`config.mk`:
```
export PLATFORM = ihp-sg13g2
export DESIGN_NAME = ahb_lite_burst_master
export DESIGN_NICKNAME = d
export VERILOG_FILES = /design/src/rtl/definesPkg.sv /design/src/rtl/ahb_lite_burst_master_addr_gen.sv /design/src/rtl/ahb_lite_burst_master.sv
export SDC_FILE = /design/constraint.sdc
export NUM_CORES = 1
export LEC_CHECK = 0
export ABC_AREA = 1
export CORE_MARGIN = 30
export CORE_UTILIZATION = 61
export CTS_CLUSTER_DIAMETER = 50
export CTS_CLUSTER_SIZE = 4
export DETAILED_ROUTE_END_ITERATION = 6
export DONT_BUFFER_PORTS = 1
export PLACE_DENSITY = 0.81
export SLEW_MARGIN = 15
export SYNTH_ARGS = -nofsm -noshare
export SYNTH_HDL_FRONTEND = slang
export SYNTH_SLANG_ARGS = --single-unit
```
`constraint.sdc`:
```
create_clock -name HCLK -period 2.39 [get_ports HCLK]
set_input_delay 0.239 -clock HCLK [delete_from_list [all_inputs] [get_ports HCLK]]
set_output_delay 0.239 -clock HCLK [all_outputs]
set_load 0.05 [all_outputs]
```
`src/rtl/definesPkg.sv`:
```
// rtl/definesPkg.sv - shared AHB-Lite encodings, burst helpers and burst-master state type
package definesPkg;

    typedef enum logic [1:0] {
        HTRANS_IDLE   = 2'b00,
        HTRANS_BUSY   = 2'b01,
        HTRANS_NONSEQ = 2'b10,
        HTRANS_SEQ    = 2'b11
    } htrans_t;

    localparam logic [2:0] HBURST_SINGLE = 3'b000;
    localparam logic [2:0] HBURST_INCR   = 3'b001;
    localparam logic [2:0] HBURST_WRAP4  = 3'b010;
    localparam logic [2:0] HBURST_INCR4  = 3'b011;
    localparam logic [2:0] HBURST_WRAP8  = 3'b100;
    localparam logic [2:0] HBURST_INCR8  = 3'b101;
    localparam logic [2:0] HBURST_WRAP16 = 3'b110;
    localparam logic [2:0] HBURST_INCR16 = 3'b111;

    localparam logic [2:0] HSIZE_WORD = 3'b010;

    typedef enum logic [2:0] {
        S_IDLE,
        S_WAIT0,
        S_BURST,
        S_LAST,
        S_ERR
    } state_t;

    function automatic logic burst_is_wrap(input logic [2:0] burst);
        return (burst == HBURST_WRAP4) || (burst == HBURST_WRAP8) || (burst == HBURST_WRAP16);
    endfunction

    // Index of the final beat; undefined-length INCR runs as a single beat.
    function automatic logic [3:0] burst_last_beat(input logic [2:0] burst);
        case (burst)
            HBURST_WRAP4,  HBURST_INCR4:  return 4'd3;
            HBURST_WRAP8,  HBURST_INCR8:  return 4'd7;
            HBURST_WRAP16, HBURST_INCR16: return 4'd15;
            default:                      return 4'd0;
        endcase
    endfunction

endpackage

```
`src/rtl/ahb_lite_burst_master_addr_gen.sv`:
```
// rtl/ahb_lite_burst_master_addr_gen.sv - beat count, INCR/WRAP next address and command reject logic
module ahb_burst_addr_gen
    import definesPkg::*;
#(
    parameter int ADDR_W         = 32,
    parameter int BOUNDARY_BYTES = 1024
)(
    input  logic [$clog2(BOUNDARY_BYTES)-1:0] i_cmd_ofs,
    input  logic [2:0]                        i_cmd_burst,
    input  logic [ADDR_W-1:0]                 i_addr,
    input  logic [2:0]                        i_burst,
    output logic [3:0]                        o_cmd_last_beat,
    output logic                              o_reject,
    output logic [ADDR_W-1:0]                 o_next_addr
);
    localparam int OFS_W = $clog2(BOUNDARY_BYTES);

    logic [3:0]        w_cmd_last;
    logic [3:0]        w_last;
    logic [OFS_W+1:0]  w_span_end;
    logic [ADDR_W-1:0] w_incr_addr;
    logic [ADDR_W-1:0] w_wrap_mask;

    always_comb begin
        w_cmd_last = burst_last_beat(i_cmd_burst);
        // Byte just past the burst, measured inside the current boundary window.
        w_span_end = {2'b00, i_cmd_ofs}
                   + {{(OFS_W-4){1'b0}}, w_cmd_last, 2'b00}
                   + (OFS_W+2)'(4);
        o_cmd_last_beat = w_cmd_last;
        o_reject = (i_cmd_ofs[1:0] != 2'b00)
                || (!burst_is_wrap(i_cmd_burst) && (w_span_end > (OFS_W+2)'(BOUNDARY_BYTES)));

        w_last      = burst_last_beat(i_burst);
        w_incr_addr = i_addr + ADDR_W'(4);
        w_wrap_mask = {{(ADDR_W-6){1'b0}}, w_last, 2'b11};
        o_next_addr = burst_is_wrap(i_burst)
                    ? ((i_addr & ~w_wrap_mask) | (w_incr_addr & w_wrap_mask))
                    : w_incr_addr;
    end

endmodule

```
`src/rtl/ahb_lite_burst_master.sv`:
```
// rtl/ahb_lite_burst_master.sv - AHB-Lite initiator issuing SINGLE/INCRn/WRAPn word bursts from a command port
module ahb_lite_burst_master
    import definesPkg::*;
#(
    parameter int ADDR_W         = 32,
    parameter int DATA_W         = 32,
    parameter int BOUNDARY_BYTES = 1024
)(
    input  logic              HCLK,
    input  logic              HRESETn,
    input  logic              cmd_valid,
    output logic              cmd_ready,
    input  logic [ADDR_W-1:0] cmd_addr,
    input  logic              cmd_write,
    input  logic [2:0]        cmd_burst,
    input  logic              wdata_valid,
    output logic              wdata_ready,
    input  logic [DATA_W-1:0] wdata,
    output logic              rdata_valid,
    output logic [DATA_W-1:0] rdata,
    output logic              rdata_last,
    output logic              done,
    output logic              done_err,
    output logic [ADDR_W-1:0] HADDR,
    output logic              HWRITE,
    output logic [2:0]        HSIZE,
    output logic [2:0]        HBURST,
    output logic [1:0]        HTRANS,
    output logic [DATA_W-1:0] HWDATA,
    input  logic [DATA_W-1:0] HRDATA,
    input  logic              HREADY,
    input  logic              HRESP
);
    localparam int OFS_W = $clog2(BOUNDARY_BYTES);

    state_t            r_state, w_next_state;
    htrans_t           w_htrans;
    logic [ADDR_W-1:0] r_addr;
    logic              r_write;
    logic [2:0]        r_burst;
    logic [3:0]        r_beat, r_last_beat;
    logic              r_dp_valid, r_dp_read, r_dp_last;
    logic [DATA_W-1:0] r_hwdata, r_rdata;
    logic              r_rdata_valid, r_rdata_last, r_done, r_done_err;
    logic              w_accept, w_reject, w_addr_done, w_dp_err;
    logic [3:0]        w_cmd_last_beat;
    logic [ADDR_W-1:0] w_next_addr;

    ahb_burst_addr_gen #(
        .ADDR_W         (ADDR_W),
        .BOUNDARY_BYTES (BOUNDARY_BYTES)
    ) u_addr_gen (
        .i_cmd_ofs       (cmd_addr[OFS_W-1:0]),
        .i_cmd_burst     (cmd_burst),
        .i_addr          (r_addr),
        .i_burst         (r_burst),
        .o_cmd_last_beat (w_cmd_last_beat),
        .o_reject        (w_reject),
        .o_next_addr     (w_next_addr)
    );

    assign w_accept    = (r_state == S_IDLE) && cmd_valid;
    assign w_dp_err    = r_dp_valid && HRESP && !HREADY;
    assign w_addr_done = HREADY && ((w_htrans == HTRANS_NONSEQ) || (w_htrans == HTRANS_SEQ));

    always_comb begin
        w_htrans = HTRANS_IDLE;
        if (r_state == S_BURST) begin
            if (r_beat == 4'd0)
                w_htrans = HTRANS_NONSEQ;
            else if (r_write && !wdata_valid)
                w_htrans = HTRANS_BUSY;
            else
                w_htrans = HTRANS_SEQ;
        end
    end

    always_ff @(posedge HCLK or negedge HRESETn) begin
        if (!HRESETn)
            r_state <= S_IDLE;
        else
            r_state <= w_next_state;
    end

    // A write whose first beat is already offered skips the IDLE wait cycle.
    always_comb begin
        w_next_state = r_state;
        case (r_state)
            S_IDLE:  if (w_accept && !w_reject)
                         w_next_state = (cmd_write && !wdata_valid) ? S_WAIT0 : S_BURST;
            S_WAIT0: if (wdata_valid) w_next_state = S_BURST;
            S_BURST: begin
                if (w_dp_err)
                    w_next_state = S_ERR;
                else if (w_addr_done && (r_beat == r_last_beat))
                    w_next_state = S_LAST;
            end
            S_LAST: begin
                if (w_dp_err)
                    w_next_state = S_ERR;
                else if (HREADY)
                    w_next_state = S_IDLE;
            end
            S_ERR:   if (HREADY) w_next_state = S_IDLE;
            default: w_next_state = S_IDLE;
        endcase
    end

    always_ff @(posedge HCLK or negedge HRESETn) begin
        if (!HRESETn) begin
            r_addr        <= '0;
            r_write       <= 1'b0;
            r_burst       <= HBURST_SINGLE;
            r_beat        <= 4'd0;
            r_last_beat   <= 4'd0;
            r_dp_valid    <= 1'b0;
            r_dp_read     <= 1'b0;
            r_dp_last     <= 1'b0;
            r_hwdata      <= '0;
            r_rdata       <= '0;
            r_rdata_valid <= 1'b0;
            r_rdata_last  <= 1'b0;
            r_done        <= 1'b0;
            r_done_err    <= 1'b0;
        end else begin
            r_rdata_valid <= 1'b0;
            r_rdata_last  <= 1'b0;
            r_done        <= 1'b0;
            r_done_err    <= 1'b0;

            if (w_accept) begin
                r_addr      <= cmd_addr;
                r_write     <= cmd_write;
                r_burst     <= cmd_burst;
                r_beat      <= 4'd0;
                r_last_beat <= w_cmd_last_beat;
                if (w_reject) begin
                    r_done     <= 1'b1;
                    r_done_err <= 1'b1;
                end
            end

            if (w_addr_done) begin
                r_beat <= r_beat + 4'd1;
                if (r_beat != r_last_beat)
                    r_addr <= w_next_addr;
                if (r_write)
                    r_hwdata <= wdata;
            end

            if (w_addr_done) begin
                r_dp_valid <= 1'b1;
                r_dp_read  <= !r_write;
                r_dp_last  <= (r_beat == r_last_beat);
            end else if (HREADY) begin
                r_dp_valid <= 1'b0;
            end

            if (r_dp_valid && HREADY && !HRESP && r_dp_read) begin
                r_rdata_valid <= 1'b1;
                r_rdata       <= HRDATA;
                r_rdata_last  <= r_dp_last;
            end

            if (HREADY && ((r_state == S_LAST) || (r_state == S_ERR))) begin
                r_done     <= 1'b1;
                r_done_err <= (r_state == S_ERR);
            end
        end
    end

    assign cmd_ready   = (r_state == S_IDLE);
    assign wdata_ready = w_addr_done && r_write;
    assign rdata_valid = r_rdata_valid;
    assign rdata       = r_rdata;
    assign rdata_last  = r_rdata_last;
    assign done        = r_done;
    assign done_err    = r_done_err;
    assign HADDR       = r_addr;
    assign HWRITE      = r_write;
    assign HSIZE       = HSIZE_WORD;
    assign HBURST      = r_burst;
    assign HTRANS      = w_htrans;
    assign HWDATA      = r_hwdata;

endmodule

```
=== Word-level counts from Yosys, hierarchy flattened ===
Index checks and enable logic that the tools add are counted.

* Add/sub/neg operators: 4
* Multiply operators: 0
* Divide/modulo/power cells: 0
* Order comparisons: 1
* Equality and inequality tests: 23
* Shifts and indexed selects: 0
* Multiplexer cells: 27
* Bitwise operators: 4
* Reductions and logical operators: 40

{| class="wikitable"
|+ Operators with widths
! cell !! number
|-
| 32-bit 2-to-1 mux || 4
|-
| 32-bit by 3-bit adder with 32-bit output, second input constant || 1
|-
| 32-bit bitwise AND || 1
|-
| 32-bit by 6-bit bitwise AND with 32-bit output || 1
|-
| 6-bit inverter with 32-bit output || 1
|-
| 32-bit OR || 1
|-
| 3-bit == test, second input constant || 9
|-
| 4-bit one-hot mux with 3 select lines || 2
|-
| 3-bit by 2-bit == test with 1-bit output, second input constant || 6
|-
| 3-bit 2-to-1 mux || 6
|-
| 3-bit one-hot mux with 5 select lines || 1
|-
| 1-bit logical AND || 14
|-
| 12-bit by 3-bit adder with 12-bit output, second input constant || 1
|-
| 12-bit by 11-bit > comparator with 1-bit output, second input constant || 1
|-
| 2-bit OR reduction || 6
|-
| 10-bit by 6-bit adder with 11-bit output || 1
|-
| 1-bit 2-to-1 mux || 8
|-
| 2-bit 2-to-1 mux || 4
|-
| 4-bit 2-to-1 mux || 2
|-
| 1-bit logical OR || 7
|-
| 1-bit logical NOT || 6
|-
| 2-bit nonzero test || 3
|-
| 4-bit by 1-bit adder with 4-bit output, second input constant || 1
|-
| 2-bit == test, second input constant || 2
|-
| 10 further kinds || 10
|}

* Bits in registers: 118
* Bits in latches: 0
* Memory bits (writable): 0
* Memory bits (read-only): 0
* Input bits: 106
* Output and inout port bits: 111
* Word-level logic and storage cells: 114
* Memories kept: 0

=== Longest topological paths before layout ===
Gate-level depths: netlist of run 1.

* Word-level depth: 12
* Mapped depth: 16
* Mapped depth without buffers: 16

=== Cells and area by module ===
Synthesis of run 1 repeated with hierarchy kept, for this count alone.

* Cells, all modules: 509
* Area total of the unflattened synthesis: 9865.5 µm²

{| class="wikitable"
|+ Modules (own cells, without submodules)
! module !! times used !! cells an instance !! area an instance (µm²) !! sequential area each (µm²)
|-
| ahb_lite_burst_master || 1 || 399 || 8863.9 || 5780.7
|-
| ahb_burst_addr_gen || 1 || 110 || 1001.5 || 0.0
|}

=== Worst setup path after synthesis of run 1 ===
OpenSTA, ideal clock, no wires.

* Path type: flip-flop to flip-flop
* From: register r_addr[3] (netlist: HADDR[3])
* To: register r_addr[31] (netlist: HADDR[31])
* Library setup time: 0.127 ns
* Arrival time: 2.290 ns
* Required time: 2.263 ns
* Setup slack: -0.027 ns
* Cell stages (with the launch flop): 16
* Buffers on the path: 0
* Clock period less this slack: 2.417 ns
* Cells stage by stage: dfrbpq_1 > nand2_2 > nor2_2 > nand4_1 > nor3_2 > nand4_1 > nor3_2 > nand4_1 > nor3_2 > nand3_1 > nor3_2 > nand3_1 > nor3_2 > nand3_1 > nand3_1 > nand3_1

* Longest elaborated chain between the ends: 6

{| class="wikitable"
|+ Ends and longest elaborated chain
! element !! RTL line !! text
|-
| start, declared || ahb_lite_burst_master.sv:38 || <nowiki>logic [ADDR_W-1:0] r_addr;</nowiki>
|-
| start signal, assigned || ahb_lite_burst_master.sv:132 || <nowiki>r_addr <= cmd_addr;</nowiki>
|-
| start signal, assigned || ahb_lite_burst_master.sv:146 || <nowiki>r_addr <= w_next_addr;</nowiki>
|-
| 32-bit by 3-bit adder with 32-bit output (*) || ahb_lite_burst_master_addr_gen.sv:35 || <nowiki>w_incr_addr = i_addr + ADDR_W'(4);</nowiki>
|-
| 32-bit by 6-bit bitwise AND with 32-bit output || ahb_lite_burst_master_addr_gen.sv:38 || <nowiki>? ((i_addr & ~w_wrap_mask) | (w_incr_addr & w_wrap_mask))</nowiki>
|-
| 32-bit OR || ahb_lite_burst_master_addr_gen.sv:38 ||
|-
| 32-bit 2-to-1 mux (*) || ahb_lite_burst_master_addr_gen.sv:38 ||
|-
| 32-bit 2-to-1 mux (*) || ahb_lite_burst_master.sv:145 || <nowiki>if (r_beat != r_last_beat)</nowiki>
|-
| 32-bit 2-to-1 mux (*) || ahb_lite_burst_master.sv:143 || <nowiki>if (w_addr_done) begin</nowiki>
|}

Mark *: on every way between the ends. The rest lies on a longest branch, timed or not.
A chain may end at the register's enable or synchronous reset.

=== Worst setup path in the final report of run 1 ===
* From: register r_addr[2] (netlist: HADDR[2])
* To: register r_addr[8] (netlist: HADDR[8])

Same word-level chain as after synthesis.

==> results of run 1 <==
## cell usage after synthesis (all sizes together)
cell type	n	area (um2)
dfrbpq	116	5683
mux2	65	1179
nand2	64	479.0
inv	58	315.7
nand3	45	408.2
nor2	36	264.9
o21ai	27	244.9
a22oi	25	271.2
buf	23	183.3
a21oi	12	108.9
nor3	10	127.0
nand2b	8	78.02
nand4	5	54.43
nor2b	5	45.36
a21o	3	38.10
and2	3	27.22
nor4	2	21.77
xnor2	2	29.03
xor2	2	29.03
and3	1	12.70
nand3b	1	12.70
tiehi	1	7.258
tielo	1	7.258
## timing repair
action                                  in CTS  in global routing
pin swaps                                    1                 10
hold buffers                               104                  3
hold endpoints to repair                   112                  8
setup buffers                                1                 36
gates resized for setup                      0                  7
endpoints found under the setup margin       2                  7
## cells in the final DEF (no fill, tap or decap), types with 3 or more instances in the layout
master	instances
sg13g2_dfrbpq_1	114
sg13g2_buf_4	33
sg13g2_a21oi_1	11
sg13g2_nor2_2	4
sg13g2_buf_2	6
sg13g2_nand3_1	45
sg13g2_nor3_2	5
sg13g2_a21o_1	3
sg13g2_nor2_1	32
sg13g2_mux2_1	65
sg13g2_dlygate4sd3_1	107
sg13g2_nand4_1	5
sg13g2_nor2b_1	5
sg13g2_nand2b_1	7
sg13g2_o21ai_1	27
sg13g2_nor3_1	5
sg13g2_a22oi_1	25
sg13g2_buf_1	73
sg13g2_buf_8	16
sg13g2_nand2_2	6
sg13g2_and2_1	3
sg13g2_nand2_1	58
sg13g2_inv_1	70
## registers in the layout (all words and copies together), names as in the netlist
name,flops
rdata_last,1
rdata_valid,1
r_beat,4
r_dp_read,1
HADDR,32
done_err,1
r_last_beat,3
HWDATA,32
HWRITE,1
r_state,3
rdata,32
done,1
r_dp_valid,1
HBURST,2
r_dp_last,1
## area by class of cell
cell class	instances	area share [%]
tie cells	3	0.1710
clock inverters	12	0.5130
flip-flops and latches	116	44.66
multi-input cells	316	27.14
inverters	58	2.479
clock buffers	49	6.726
repair buffers	186	18.31
## stage by stage
step	hold WS (ns)	TNS [ns]	cells
after floorplan	0.2597	0	516
after global placement	0.2733	0	536
after detailed placement	0.2725	0	536
after CTS	0.0003563	0	702
after global routing	0.0007956	-2.173	740
final	-0.06293	-0.7294	740
## final timing paths
| kind | end | startpoint | slack, ns | cells past startpoint |
|---|---|---|---|---|
| setup reg to reg | HADDR[8] | HADDR[2] | -0.36 | 29 |
| max in group asynchronous | HADDR[11] | HRESETn | 1.89 | 1 |
| hold reg to reg | rdata_last | r_dp_last | 0.28 | 1 |
| min in group HCLK | r_state[0] | wdata_valid | 0.02 | 3 |
| hold / removal | HADDR[17] | HRESETn | -0.06 | 0 |
| setup / recovery | HADDR[8] | HADDR[2] | -0.36 | 29 |
## cells by family after synthesis
| group | Yosys count |
|---|---|
| other cells | 2 |
| compound gates | 67 |
| buf+inv | 81 |
| simple gates | 180 |
| mux | 65 |
| xor+xnor | 4 |
| flops | 116 |
## where the power goes
group / internal (uW) / switching [uW]
registers: 3900 / 1750
logic: 788 / 1030
clock network: 1010 / 645
total: 5690 / 3420
## layer usage
| metal | vias to the layer above | track usage, % | share of wire [%] |
|---|---|---|---|
| Metal5 | - | 0 | 0.074 |
| Metal3 | 214 | 15.31 | 42 |
| Metal2 | 2334 | 25.87 | 52 |
| Metal1 | 2265 | - | - |
| Metal4 | 4 | 0.6230 | 5.8 |
==> out/results.ini, run 1 <==
[yosys]
synth-warning-count=1
share_of_cell_area_taken_by_muxes_after_synthesis_pct=12.25
synth_comb_area_leader=simple AND/OR/NAND/NOR gates
synth.lib_cells_used.distinct=28
synth_simple_gate_area_share_pct=15.91
synthesis.area_per_instance_um2=18.70
compound_cell_area_share_of_the_yosys_netlist_pct=6.887
netlist_area_um2=9629
synth_xor_xnor_area_share_pct=0.6030
post_synth_inst_count=515
ys_seq_area_share_pct=59.02
ys_seq_elements=116

[sta]
layout_worst_path_cycle_share_pct=115.0
finClkSkew_ns=0.01361
fanout_violations=1
maxClockFrequency_ghz=0.3639
worst_slew_pin_slew_ns=0.5311
hold_viol=49
period_minus_slack_ns=2.748
maxSlewViolCount=0
rsz_0062_raised_after_global_routing=true
timing.max_slew.rel_slack_pct=78.82
hold-worst-slack_ns=-0.06293
worst_slack_ns=-0.3576
final-setup-viol-count=5

[routing]
drtIter0Drc=474
post-route-drc-count=0
drt-metal2-wl_mm=14.70
num_vias=4817
drt-vias-per-instance=6.509
drt_first_pass_iters=5
avgRoutedWirePerCell_um=38.39
routed_wirelength_mm=28.41
metal4WireLength_mm=1.645
metal3_length_mm=12.04
antenna_violating_nets_post_route=0

[final_layout]
final.fill_count=509
finalCoreUtilization_pct=81.48
design_area_um2=12730
drive_above_1_share_pct=10.00
seq_area_um2=5686
final_net_count=836
ant_diodes=0
area_delta_synth_final_pct=32.24
area_of_the_multi_input_gates_um2=3456

[clock_tree]
total_cts_buffers=49
worst_setup_hold_path_clk_slew_ns=0.04
cts-root-to-sink-buffers=3
clk_sink_count=116
clock_tree_from_tritoncts=done
clock_insertion_delay_at_the_later_pin_of_the_skew_report_ns=0.44
cts_root_buf=sg13g2_buf_4
h-tree-depth=5

[global_route]
grt_first_pass_wirelength_mm=37.69
globalRouteOverflowTotal=0
number_of_global_route_vias_before_repair=4649
antenna_found_initial=0
grt_start_max_net_pins=114
groute.usage.overall_pct=10.14

[worst_setup_path]
critical_path_peak_fanout=3
worst_setup_path_start_kind=register
criticalPathCategory=reg2reg
cp-end-kind=register
critical_path.max_stage_delay_ns=0.19
critical_path_cell_with_the_highest_stage_delay=sg13g2_dfrbpq_2
worst_path_dominant_cell_family=buffers and inverters
cp.arrival_ns=3.04
timing.critical_path.mode_cell=sg13g2_buf_1
cp.required_ns=2.68
critPathBufInv=23

[floorplan]
dieArea_um2=34460
rows=33
initial_core_util_pct=61.62
pin_count=217
die_height_um=185.6
fp.dieW_um=185.6
core-area_um2=15630
well_tap_count=0

[placement]
post_dp_cell_area_um2=9778
post-dp-hpwl_mm=18.32
port_buffers=0
pre_cts_ws_ns=0.01300
gpl.final_weighted_congestion=0.5939

[outcome]
failed_checks=negative hold slack, max-fanout violations, negative setup slack
outcome=finished with violations

[power]
design_power_total_uw=9115
worst_ir_drop_vdd_mv=21.34
cellPowerDensity_nw_per_um2=715.8
leakagePower_uw=0.3050

[flow_run]
maxCapViolCount=0

[min_path]
worstHoldPathType=in2async

(Power assumes the default switching activity.)
==> run 2, diff against run 1 <==
Settings changed: ABC_AREA 1 to unset, GPL_TIMING_DRIVEN set to 0.
==> out/results.ini, run 2 <==
[yosys]
ys_seq_elements=116  ; unchanged
dominant_synthesized_flop_cell=sg13g2_dfrbpq_1
synth.lib_cells_used.distinct=32  ; +14%
synthesis.area_per_instance_um2=19.56  ; +4.6%
yosysMostFrequentCell=sg13g2_dfrbpq_1
synthDominantAreaCellType=sg13g2_dfrbpq_1
synth-warning-count=1  ; unchanged
ys_seq_area_share_pct=57.43  ; -1.6 points
synth.cells.most_frequent=sg13g2_dfrbpq_1, sg13g2_mux2_1, sg13g2_o21ai_1
synth_top_cell_area_share_pct=57.43  ; -1.6 points
post_synth_inst_count=506  ; -1.7%
netlist_area_um2=9896  ; +2.8%
synthTopCellsByArea=sg13g2_dfrbpq_1, sg13g2_mux2_1, sg13g2_o21ai_1, sg13g2_nand2_1, sg13g2_nand3_1

[placement]
post-dp-hpwl_mm=19.22  ; +4.9%
dpl.cell_count=526  ; -1.9%
port_buffers=0  ; unchanged
gpl.final_weighted_congestion=0.6181  ; +4.1%

[outcome]
outcome=finished with violations
failed_checks=negative hold slack, max-fanout violations

[flow_run]
maxCapViolCount=0  ; unchanged

[power]
sw_frac_of_total_pct=38.00  ; +0.45 points
worst_ir_drop_vdd_mv=12.64  ; -41%
power_frac_comb_pct=17.8  ; -2.1 points
power_internal_uw=5702  ; +0.17%
switchingPower_uw=3494  ; +2.1%
leakagePower_uw=0.3179  ; +4.3%
sequential_power_share_pct=63.8  ; +1.9 points
cellPowerDensity_nw_per_um2=718.7  ; +0.41%
power.share.clock_pct=18.4  ; +0.3 points

[global_route]
groute.usage.overall_pct=10.95  ; +0.81 points
grt_first_pass_wirelength_mm=42.05  ; +12%
antenna_found_initial=0  ; unchanged
grt_start_max_net_pins=95  ; -17%
globalRouteOverflowTotal=0  ; unchanged
number_of_global_route_vias_before_repair=4722  ; +1.6%

[final_layout]
final.fill_count=498  ; -2.2%
drive_above_1_share_pct=10.87  ; +0.87 points
ant_diodes=0  ; unchanged
final_cell_count_no_fill=699  ; -5.5%
layout.cells.most_common_list=sg13g2_dfrbpq_1, sg13g2_dlygate4sd3_1, sg13g2_mux2_1, sg13g2_o21ai_1
area_delta_synth_final_pct=29.30
final_net_count=795  ; -4.9%
mostFrequentLayoutCell=sg13g2_dfrbpq_1

[sta]
fanout_violations=2  ; +1
hold_viol=77  ; +57%
maxSlewViolCount=0  ; unchanged
finalSetupTns_ns=0  ; +0.7294 ns
finClkSkew_ns=0.01478  ; +0.001171 ns
rsz_0062_raised_after_global_routing=false
final-setup-viol-count=0  ; -5
hold-worst-slack_ns=-0.05816  ; +0.004774 ns
timing.max_slew.rel_slack_pct=69.87  ; -8.9 points
worst_slew_pin_slew_ns=0.7554  ; +0.2243 ns
layout_worst_path_cycle_share_pct=93.34  ; -22 points
period_minus_slack_ns=2.231  ; -0.5167 ns
maxClockFrequency_ghz=0.4482  ; +23%

[worst_setup_path]
critical_path.max_stage_delay_ns=0.36  ; +0.17 ns
crit_path_cell_trace=inv_1, nor3_2, nor2_2, nand2_1, buf_2, buf_2, buf_2, inv_2
cp.arrival_ns=1.99  ; -1.05 ns
cp.required_ns=2.15  ; -0.53 ns
cp-end-kind=primary output
timing.critical_path.mode_cell=sg13g2_buf_2
critical_path_peak_fanout=8  ; +5
criticalPathCategory=reg2out
critical_path_cell_with_the_highest_stage_delay=sg13g2_dfrbpq_1
worst_setup_path_start_kind=register

[floorplan]
fp.dieW_um=187.4  ; +0.93%
rows=33  ; unchanged
die_height_um=187.4  ; +0.93%
core-area_um2=15810  ; +1.1%
well_tap_count=0  ; unchanged
pin_count=217  ; unchanged
dieArea_um2=35110  ; +1.9%
initial_core_util_pct=62.60  ; +0.99 points

[routing]
post-route-drc-count=0  ; unchanged
num_vias=4940  ; +2.6%
routed_wirelength_mm=30.19  ; +6.3%
drt-vias-per-instance=7.067  ; +8.6%
antenna_violating_nets_post_route=0  ; unchanged
drt_first_pass_iters=5  ; unchanged
avgRoutedWirePerCell_um=43.19  ; +13%
drtIter0Drc=407  ; -14%

[clock_tree]
cts-root-to-sink-buffers=3  ; unchanged
clock_insertion_delay_at_the_later_pin_of_the_skew_report_ns=0.44  ; about the same
cts_root_buf=sg13g2_buf_4
clk_sink_count=116  ; unchanged
h-tree-depth=5  ; unchanged
total_cts_buffers=49  ; unchanged
post_cts.repair.setup_buffers=0  ; -1
clock_tree_from_tritoncts=done
worst_setup_hold_path_clk_slew_ns=0.04  ; about the same

[min_path]
worstHoldPathType=in2async

## run 2: changes by cell type in the layout (fill, tap and decap cells not counted), moves of 6 or more
cell and delta:
sg13g2_inv_1 -40, sg13g2_buf_1 -34, sg13g2_nand2_1 -19, sg13g2_a22oi_1 -16, sg13g2_nand3_1 -15, sg13g2_o21ai_1 +15
sg13g2_nand4_1 +11, sg13g2_buf_2 +8, sg13g2_nor3_1 +8, sg13g2_mux2_1 +7, sg13g2_nand3b_1 +7, sg13g2_a21oi_1 +6
sg13g2_nand2_2 -6
## run 2: kinds of logic (layout without fill, tap and decap cells)
family	count (synthesis)	after routing	synth area share, %
buffers and inverters	57	249	4.694
AO/OA/AOI/OAI	73	73	7.129
flip-flops	116	116	57.43
other	2	3	0.1467
multiplexers	72	72	13.20
AND/OR/NAND/NOR	183	183	16.96
XOR/XNOR	3	3	0.4401
## run 2: final timing paths
kind / from / endpoint / slack (ns) / depth (start not counted)
max: HWRITE / wdata_ready / 0.16 / 8
min: HRESETn / HADDR[21] / -0.06 / 0
max reg2reg: r_beat[0] / HADDR[7] / 0.30 / 14
min reg2reg: r_dp_last / rdata_last / 0.28 / 1
max in group asynchronous: HRESETn / HADDR[18] / 1.68 / 1
min in group HCLK: cmd_addr[0] / r_state[0] / 0.03 / 3
## run 2: power groups by stage
stage                     logic [uW]  clock network, uW  registers, uW
after CTS                       1560               1630           5860
after global placement          1300                  0           5840
after global routing            1760               1770           5970
after floorplan                 1110                  0           5550
final                           1640               1690           5870
after detailed placement        1400                  0           5880
## run 2: timing repair
item	4_1_cts	5_1_grt
hold endpoints to repair	123	14
endpoints found under the setup margin	1	11
resized for setup	1	3
pin swaps	0	0
hold buffers	108	2
## run 2: critical path, delay by kind of cell, from the launching register on
family	cells	cell delay (ns)
flip-flops	1	0.36
buffers and inverters	5	0.73
AND/OR/NAND/NOR	3	0.46
## run 2: layer usage
layer	wire, um	global-route usage [%]
Metal5	50	0
Metal4	1544	0.3075
Metal3	13610	17.27
Metal2	14990	27.33
## run 2: layout make-up
type / count / area (um2) / area share [%]
tie cells: 3 / 21.77 / 0.1702
multi-input cells: 331 / 3752 / 29.33
clock buffers: 49 / 856.4 / 6.693
flip-flops and latches: 116 / 5683 / 44.41
plain buffers: 38 / 361.1 / 2.822
inverters: 19 / 105.2 / 0.8225
repair buffers: 131 / 1950 / 15.24
clock inverters: 12 / 65.32 / 0.5105
## run 2: stage by stage
stage          power [uW]  utilization (%)  cell area (um2)  worst slack [ns]
6_report             9196            80.95            12800            0.1591
5_1_grt              9505            80.95            12800          0.009945
4_1_cts              9046            80.52            12730           0.03951
3_5_place_dp         7280            63.52            10040            0.1527
3_3_place_gp         7137            62.65             9903            0.3907
2_1_floorplan        6661                -             9903            0.6984
==> run 3, diff against run 2 <==
Settings changed: CELL_PAD_IN_SITES_DETAIL_PLACEMENT set to 0, CELL_PAD_IN_SITES_GLOBAL_PLACEMENT set to 1, CORE_UTILIZATION 61 to 49, PLACE_DENSITY 0.81 to unset, PLACE_DENSITY_LB_ADDON set to 0.1, SLEW_MARGIN 15 to unset.
==> out/results.ini, run 3 (synthesis gave the netlist of run 2 again) <==
[worst_setup_path]
criticalPathCategory=reg2out
cp.arrival_ns=1.95  ; -0.04 ns
worst_path_dominant_cell_family=buffers and inverters
critical_path_cell_with_the_highest_stage_delay=sg13g2_dfrbpq_1
source_of_the_worst_register_to_register_timing_path=r_beat[0]
critical_path.max_stage_delay_ns=0.35  ; about the same
timing.critical_path.mode_cell=sg13g2_buf_2
worst_setup_path_start_kind=register
regToRegEndpoint=HADDR[7]
worstRegToRegCells=13  ; -1
regToRegSetupSlack_ns=0.34  ; +0.04 ns
critPathBufInv=5  ; unchanged
cp-end-kind=primary output
cp.required_ns=2.15  ; about the same
crit_path_cell_trace=inv_1, nor3_2, nor2_2, nand2_1, buf_2, buf_2, buf_1, inv_2
critical_path_peak_fanout=8  ; unchanged

[power]
cellPowerDensity_nw_per_um2=787.3  ; +9.5%
leakagePower_uw=0.5480  ; +72%
worst_ir_drop_vdd_mv=8.694  ; -31%

[routing]
drt-vias-per-instance=6.735  ; -4.7%
routed_wirelength_mm=29.31  ; -2.9%
antenna_violating_nets_post_route=0  ; unchanged
avgRoutedWirePerCell_um=43.62  ; +0.99%
drtIter0Drc=212  ; -48%
drt_first_pass_iters=4  ; -1
post-route-drc-count=0  ; unchanged
num_vias=4526  ; -8.4%

[clock_tree]
post_cts.repair.setup_buffers=0  ; unchanged
total_cts_buffers=49  ; unchanged
cts_root_buf=sg13g2_buf_8
clock_tree_from_tritoncts=done
clk_sink_count=116  ; unchanged
clock_insertion_delay_at_the_later_pin_of_the_skew_report_ns=0.37  ; -0.07 ns
worst_setup_hold_path_clk_slew_ns=0.03  ; about the same
cts-root-to-sink-buffers=3  ; unchanged
h-tree-depth=5  ; unchanged

[placement]
port_buffers=0  ; unchanged
post-dp-hpwl_mm=19.67  ; +2.3%
gpl.final_weighted_congestion=0.6245  ; +1.0%
post_dp_cell_area_um2=10040  ; unchanged

[outcome]
outcome=finished with violations
failed_checks=negative hold slack, max-fanout violations

[floorplan]
initial_core_util_pct=49.97  ; -13 points
fp.dieW_um=202.1  ; +7.9%
die_height_um=202.1  ; +7.9%
rows=37  ; +12%
well_tap_count=0  ; unchanged
dieArea_um2=40850  ; +16%
pin_count=217  ; unchanged
core-area_um2=19800  ; +25%

[final_layout]
drive_above_1_share_pct=11.16  ; +0.29 points
final_net_count=768  ; -3.4%
layout.cells.most_common_list=sg13g2_dfrbpq_1, sg13g2_dlygate4sd3_1, sg13g2_mux2_1, sg13g2_o21ai_1, sg13g2_nand2_1
area_delta_synth_final_pct=31.55
design_area_um2=13020  ; +1.7%
mostFrequentLayoutCell=sg13g2_dfrbpq_1
ant_diodes=0  ; unchanged

[sta]
layout_worst_path_cycle_share_pct=91.74  ; -1.6 points
timing.max_slew.rel_slack_pct=70.36  ; +0.48 points
hold_viol=20  ; -74%
fanout_violations=1  ; -1
maxSlewViolCount=0  ; unchanged
final-setup-viol-count=0  ; unchanged
worst_slew_pin_slew_ns=0.7433  ; -0.01211 ns
hold-worst-slack_ns=-0.01175  ; +0.04641 ns
rsz_0062_raised_after_global_routing=false
finClkSkew_ns=0.01361  ; -0.001171 ns
finalSetupTns_ns=0  ; unchanged
period_minus_slack_ns=2.193  ; -0.03830 ns
maxClockFrequency_ghz=0.4561  ; +1.7%

[min_path]
worstHoldPathType=in2async

[flow_run]
maxCapViolCount=0  ; unchanged

[global_route]
groute.usage.overall_pct=8.880  ; -2.1 points
globalRouteOverflowTotal=0  ; unchanged
antenna_found_initial=0  ; unchanged
number_of_global_route_vias_before_repair=4533  ; -4.0%
grt_start_max_net_pins=117  ; +23%
grt_first_pass_wirelength_mm=39.47  ; -6.1%

[run 3: cell count changes in the layout (fill, tap and decap cells not counted)]
| cell | before | now |
|---|---|---|
| sg13g2_buf_1 | 39 | 38 |
| sg13g2_buf_8 | 18 | 35 |
| sg13g2_buf_16 | 0 | 16 |
| sg13g2_buf_2 | 14 | 13 |
| sg13g2_buf_4 | 37 | 4 |
| sg13g2_dlygate4sd3_1 | 110 | 85 |
[run 3: worst max path at each step]
stage | to | from | depth (start not counted)
CTS | wdata_ready | r_beat[0] | 10
detailed placement | HADDR[7] | r_state[0] | 10
global route | wdata_ready | HWRITE | 8
global placement | HADDR[12] | r_state[0] | 8
floorplan | HBURST[0] | r_state[0] | 6
finish | wdata_ready | HWRITE | 8
[run 3: per-stage QoR]
stage	setup WS (ns)	power (uW)	util, %	cells
5_1_grt	0.03745	10620	65.74	672
6_report	0.1974	10250	65.74	672
3_3_place_gp	0.3635	7195	50.00	507
2_1_floorplan	0.6984	6661	-	507
4_1_cts	0.06523	10160	64.24	655
3_5_place_dp	0.08165	7280	50.70	526
[run 3: what timing repair did]
action,4_1_cts,5_1_grt
endpoints found under the hold margin,68,17
gates resized for setup,1,2
hold buffers,68,17
setup endpoints to repair,1,7
[run 3: per-layer routing]
layer   track usage [%]  vias to the layer above  wire length (um)
Metal3            14.77                       80             13440
Metal4          0.02122                        0               403
Metal2            21.41                     2245             15470
Metal1                -                     2201                 -
Metal5                0                        -                 0
[run 3: report_power, final]
group	switching (uW)	internal [uW]
clock	834	2000
combinational	757	784
sequential	1990	3880
[run 3: area by class of cell]
cell class / instances / area, um2
Fill cell: 886 / 6786
Sequential cell: 116 / 5683
Multi-Input combinational cell: 331 / 3752
Timing Repair Buffer: 104 / 1526
Clock buffer: 49 / 1504
Buffer: 38 / 361.1
Inverter: 19 / 105.2
Clock inverter: 12 / 65.32
Tie cell: 3 / 21.77
